File: config.mk
export PLATFORM = ihp-sg13g2
export DESIGN_NAME = hazard_ctrl
export DESIGN_NICKNAME = d
export VERILOG_FILES = /design/src/rtl/hazard_ctrl.sv
export SDC_FILE = /design/constraint.sdc
export NUM_CORES = 1
export LEC_CHECK = 0
export ABC_AREA = 1
export ABC_CLOCK_PERIOD_IN_PS = 4100
export BUFFER_PORTS_ARGS = -buffer_cell sg13g2_buf_2
export CORE_MARGIN = 30
export CORE_UTILIZATION = 50
export DETAILED_ROUTE_END_ITERATION = 6
export GPL_TIMING_DRIVEN = 0
export PLACE_DENSITY = 0.77
export SYNTH_ARGS = -nofsm -noshare
export SYNTH_HDL_FRONTEND = slang
export SYNTH_SLANG_ARGS = --single-unit
File: constraint.sdc
create_clock -name clk -period 4.1 [get_ports clk]
set_input_delay 0.615 -clock clk [delete_from_list [all_inputs] [get_ports clk]]
set_output_delay 0.615 -clock clk [all_outputs]
set_load 0.02 [all_outputs]
File: src/rtl/hazard_ctrl.sv
// Hazard and pipeline-sequencing control for the 5-stage core.
// Operand bypass selects, latch enables/clears, debug halt and perf counters.
module hazard_ctrl #(
    parameter int ADDR_W        = 5,
    parameter int ALU_SRC_SEL_W = 2,
    parameter int CNT_W         = 32
) (
    input  logic                     clk,
    input  logic                     reset,
    input  logic [ADDR_W-1:0]        rf_src0_d,
    input  logic [ADDR_W-1:0]        rf_src1_d,
    input  logic [ADDR_W-1:0]        rf_src0_e,
    input  logic [ADDR_W-1:0]        rf_src1_e,
    input  logic [ADDR_W-1:0]        rf_dst_e,
    input  logic                     mem2rf_e,
    input  logic [ADDR_W-1:0]        rf_waddr_m,
    input  logic                     rf_we_m,
    input  logic                     pc_src_m,
    input  logic                     dmem_req_m,
    input  logic                     dmem_ready,
    input  logic [ADDR_W-1:0]        rf_waddr_w,
    input  logic                     rf_we_w,
    input  logic                     halt_req,
    output logic [ALU_SRC_SEL_W-1:0] alu_src0_sel,
    output logic [ALU_SRC_SEL_W-1:0] alu_src1_sel,
    output logic                     fetch_en,
    output logic                     decode_en,
    output logic                     decode_clr,
    output logic                     execute_en,
    output logic                     execute_clr,
    output logic                     memory_en,
    output logic                     halt_ack,
    output logic [CNT_W-1:0]         stall_cnt,
    output logic [CNT_W-1:0]         flush_cnt
);

    localparam logic [ALU_SRC_SEL_W-1:0] SEL_RF = ALU_SRC_SEL_W'(0);
    localparam logic [ALU_SRC_SEL_W-1:0] SEL_WB = ALU_SRC_SEL_W'(1);
    localparam logic [ALU_SRC_SEL_W-1:0] SEL_ME = ALU_SRC_SEL_W'(2);
    localparam logic [ADDR_W-1:0]        X0     = '0;
    localparam logic [CNT_W-1:0]         CNT_MAX = '1;

    typedef enum logic [1:0] {
        S_RUN      = 2'd0,
        S_MEM_WAIT = 2'd1,
        S_HALT     = 2'd2
    } state_t;

    state_t           r_state;
    state_t           w_next;
    logic             r_halt_ack;
    logic [CNT_W-1:0] r_stall_cnt;
    logic [CNT_W-1:0] r_flush_cnt;

    logic w_lu;
    logic w_wait;
    logic w_flush;
    logic w_src0_hit_m;
    logic w_src0_hit_w;
    logic w_src1_hit_m;
    logic w_src1_hit_w;

    // ME is the younger producer, so it wins over WB; x0 is hardwired zero.
    assign w_src0_hit_m = rf_we_m && (rf_waddr_m == rf_src0_e) && (rf_src0_e != X0);
    assign w_src0_hit_w = rf_we_w && (rf_waddr_w == rf_src0_e) && (rf_src0_e != X0);
    assign w_src1_hit_m = rf_we_m && (rf_waddr_m == rf_src1_e) && (rf_src1_e != X0);
    assign w_src1_hit_w = rf_we_w && (rf_waddr_w == rf_src1_e) && (rf_src1_e != X0);

    always_comb begin
        alu_src0_sel = SEL_RF;
        if (w_src0_hit_m) begin
            alu_src0_sel = SEL_ME;
        end else if (w_src0_hit_w) begin
            alu_src0_sel = SEL_WB;
        end
    end

    always_comb begin
        alu_src1_sel = SEL_RF;
        if (w_src1_hit_m) begin
            alu_src1_sel = SEL_ME;
        end else if (w_src1_hit_w) begin
            alu_src1_sel = SEL_WB;
        end
    end

    assign w_lu = mem2rf_e && (rf_dst_e != X0) &&
                  ((rf_dst_e == rf_src0_d) || (rf_dst_e == rf_src1_d));

    assign w_wait = dmem_req_m && !dmem_ready;

    always_ff @(posedge clk or posedge reset) begin
        if (reset) begin
            r_state <= S_RUN;
        end else begin
            r_state <= w_next;
        end
    end

    // Halt is only taken from RUN; MEM_WAIT always drains back to RUN first.
    always_comb begin
        w_next = r_state;
        unique case (r_state)
            S_RUN: begin
                if (w_wait) begin
                    w_next = S_MEM_WAIT;
                end else if (halt_req && !w_lu) begin
                    w_next = S_HALT;
                end
            end
            S_MEM_WAIT: begin
                if (!w_wait) begin
                    w_next = S_RUN;
                end
            end
            S_HALT: begin
                if (!halt_req) begin
                    w_next = S_RUN;
                end
            end
            default: w_next = S_RUN;
        endcase
    end

    // MEM_WAIT shares the RUN decode: it freezes while the access is
    // outstanding and decodes normally in the cycle the memory answers.
    always_comb begin
        fetch_en    = 1'b1;
        decode_en   = 1'b1;
        decode_clr  = 1'b0;
        execute_en  = 1'b1;
        execute_clr = 1'b0;
        memory_en   = 1'b1;
        w_flush     = 1'b0;
        if ((r_state == S_HALT) || w_wait) begin
            fetch_en   = 1'b0;
            decode_en  = 1'b0;
            execute_en = 1'b0;
            memory_en  = 1'b0;
        end else if (pc_src_m) begin
            decode_clr  = 1'b1;
            execute_clr = 1'b1;
            w_flush     = 1'b1;
        end else if (w_lu) begin
            fetch_en   = 1'b0;
            decode_en  = 1'b0;
            decode_clr = 1'b1;
        end
    end

    always_ff @(posedge clk or posedge reset) begin
        if (reset) begin
            r_halt_ack <= 1'b0;
        end else begin
            r_halt_ack <= (w_next == S_HALT);
        end
    end

    always_ff @(posedge clk or posedge reset) begin
        if (reset) begin
            r_stall_cnt <= '0;
            r_flush_cnt <= '0;
        end else begin
            if (!fetch_en && (r_stall_cnt != CNT_MAX)) begin
                r_stall_cnt <= r_stall_cnt + CNT_W'(1);
            end
            if (w_flush && (r_flush_cnt != CNT_MAX)) begin
                r_flush_cnt <= r_flush_cnt + CNT_W'(1);
            end
        end
    end

    assign halt_ack  = r_halt_ack;
    assign stall_cnt = r_stall_cnt;
    assign flush_cnt = r_flush_cnt;

endmodule

==> results list <==
- Result of the run: finished, violations left
- The checks that failed: max-fanout violations.
- Cells traversed along the worst timing path: nand2_2, nor3_2, nand4_1, nor3_2, nand4_1, nor3_2, nand4_1, nor3_2, nand4_1, nor3_2, nand4_1, buf_4, nand2_2, buf_8, buf_1, buf_8, buf_1, xnor2_1
- The multi-input combinational cells in the finished layout cover a total of 0.003344 mm^2.
- Hold-fix buffers, CTS: 0
* Startpoint class of the critical path: register
* Final period util: 85.34%
- List of most frequent post-synthesis cells: sg13g2_nand2_1, sg13g2_dfrbpq_1, sg13g2_inv_1
* Remaining global-route overflow: 0
- In the global route stage, Metal2 resource usage came out at 18.36%.
- Source-to-sink clock delay at the later pin of the worst-skew pair: 0.33 ns
* Metal3 demand-to-capacity share in global routing: 10.42%
- After global routing, the most crowded layer is Metal2.
- PwrDens: 197.3 mW/mm^2
* Power after layout: 1727 uW
- First drt pass iteration count: 4
- Total count of hold-check failures in the final report: 0
- Count of standard-cell rows: 31
- Arrival @ worst endpoint: 3.69 ns
- Proportion of synthesized chip area in sequential cells: 45.82%
- Area share of the leading cell type in the synthesized netlist: 45.82%
- Via count: 3687
- Critical Path End Type: register
* Proportion of layout cells with a drive suffix above 1: 23.25%
* Area delta synth->final: 24.07%
- Die Height: 178.8 um
- Synthesized area per cell: 14.49 um^2
- The initial utilization of the core area, before any placement, comes to 51.00%.
- Dividing the detail-routed via count by the number of cells gives 5.603.
- Die Footprint: 0.03197 mm^2
- For this design, the sink count on the clock tree is 66.
- Number of max-fanout violations in the final report: 1
- Final weighted congestion of routability-driven global placement: 0.5391
* DRC marker count from the first detailed-route iteration: 168
- I/O Buffers: 118
* Well-tap cell count: 0
* Leakage dissipation: 0.3637 uW
- After routing, the total negative slack on setup checks comes to 0 ns.
* Overall Global Routing Usage: 6.999%
- The initial antenna violation count was 0.
- Worst path max stage delay: 0.26 ns
* I/O pin count: 119
- Across the VDD grid, the largest voltage drop is 2.600 mV.
* Cell type of the slowest stage on the worst timing path: sg13g2_nand4_1
- H-tree Lvls: 4
* Tightest Pin Transition: 0.3052 ns
* CTS Buf Count: 17
- Max-cap violations in this run came to 0.
- Clock tree root buffer cell: sg13g2_buf_4
- Slew margin rel.: 87.83%
- Detailed placer's ending HPWL: 13710 um
- Biggest fanout along the worst timing path: 8
- The number of different library cells used by synthesis comes to 24.
- Setup repair after global routing left no endpoint under its margin.
- The most common cell in the synthesized netlist is sg13g2_nand2_1.
- Gates resized during post-CTS repair numbered 0.
- For this run, design rule violations remaining after detail routing come to 0.
- After filler insertion, the fill cell instance count of the layout stands at 743.
* Register bit total from synthesis: 66
- The tightest min-delay check is of the register to register type.
- Routed length per placed instance: 25.26 um
- The net count of the finished layout is 690.
* Final setup fails: 0
- TritonCTS built the clock tree.
- The worst setup path is of the register to register kind.
* Post-synthesis cell type with the largest combined area: sg13g2_dfrbpq_1
- Vias in the first global route: 3620
- First-pass GRT wire length: 24910 um
- Total setup buffers inserted after CTS: 0
* DRT antenna net count: 0
* Combined area of all synthesized cells: 0.007056 mm^2
* Synth area leaders: sg13g2_dfrbpq_1, sg13g2_nand2_1, sg13g2_xnor2_1
* Syn_nets: 531
- Largest net degree at the start of global routing: 17
- CTS max path bufs: 2
* Total number of yosys warnings: 1
- Across the routed clock network, the largest skew measured is 0.009626 ns.
- Registers take 0.003233 mm^2.
* Most used flip-flop cell after synthesis: sg13g2_dfrbpq_1
* Worst Path Required: 4.29 ns
- Global routing consumed, on the Metal4 layer, 0.09858% of the routing resources.
- For this block, the routed nets add up to 16620 um of wire.
- The count of pins over their slew limit came to 0.
- The routed design could run at a clock period as short as 3.499 ns.
* Placeable core region: 0.01384 mm^2
- Highest attainable clock frequency: 0.2858 GHz
- The floorplan step set the die width to 178.8 um.
- The cell count after synthesis came out at 487.
- Clock-pin transition on the worst setup and hold timing paths: 0.03 ns
* Antenna diode count: 0
through the flow:
stage	cells	util [%]	instance area, um^2	hold WS, ns	setup WS (ns)
floorplan	487	-	7056	0.2839	1.528
global placement	605	58.73	8127	0.2790	1.253
detailed placement	627	59.89	8286	0.2783	0.6867
CTS	658	63.27	8754	0.2925	0.6391
global route	658	63.27	8754	0.3092	0.2815
finish	658	63.27	8754	0.2935	0.6011
layer usage:
| layer | part of all wire, % | wire length [um] |
|---|---|---|
| Metal3 | 42 | 6920 |
| Metal5 | 0 | 0 |
| Metal2 | 56 | 9376 |
| Metal4 | 1.9 | 323 |
sequential cells by signal (all words and copies together) (netlist names):
name,flops
flush_cnt,32
halt_ack,1
r_state,1
stall_cnt,32
worst paths after layout:
check                                  start       endpoint  slack (ns)  cells past startpoint
worst max-delay path            flush_cnt[1]   flush_cnt[0]        0.60                     18
worst min-delay path            stall_cnt[7]   stall_cnt[7]        0.29                      1
worst max register to register  flush_cnt[1]   flush_cnt[0]        0.60                     18
worst min register to register  stall_cnt[7]   stall_cnt[7]        0.29                      1
max in group asynchronous              reset   flush_cnt[3]        2.56                      6
min in group asynchronous              reset  flush_cnt[20]        0.69                      3
cells by family (layout without fill, tap and decap cells):
group	after synthesis	count (layout)	share of synthesized area, %
AND/OR/NAND/NOR	254	254	30.14
buffers and inverters	70	241	6.789
flip-flops	66	66	45.82
XOR/XNOR	59	59	12.14
AO/OA/AOI/OAI	38	38	5.114
power by group:
part           switching, uW  total, uW  internal [uW]
Clock                    193        497            304
Sequential              38.7        976            937
Combinational            150        254            105
Total                    381       1730           1350
cell usage in the layout, fill, tap and decap left out, types with 17 or more instances in the layout:
cell | synthesis | routed
sg13g2_buf_2 | 5 | 123
sg13g2_dfrbpq_1 | 66 | 66
sg13g2_o21ai_1 | 18 | 18
sg13g2_inv_1 | 52 | 66
sg13g2_xor2_1 | 23 | 23
sg13g2_xnor2_1 | 36 | 36
sg13g2_nand3_1 | 42 | 42
sg13g2_buf_8 | 3 | 19
sg13g2_nor2b_1 | 17 | 17
sg13g2_buf_1 | 8 | 30
sg13g2_nor2_1 | 35 | 35
sg13g2_nand2_1 | 108 | 108
critical path: cells and delay by family, from the launching register on:
family / cells / cell delay [ns]
flip-flops: 1 / 0.24
XOR/XNOR: 1 / 0.13
buffers and inverters: 5 / 0.69
AND/OR/NAND/NOR: 12 / 2.30
layout make-up:
type / instances / area share (%)
clock inverter: 14 / 0.8705
sequential: 66 / 36.93
multi-input combinational: 351 / 38.20
buffer: 17 / 2.155
timing repair buffer: 140 / 14.05
clock buffer: 17 / 4.477
inverter: 53 / 3.316
Note: power is estimated with default switching activity, not from simulation.
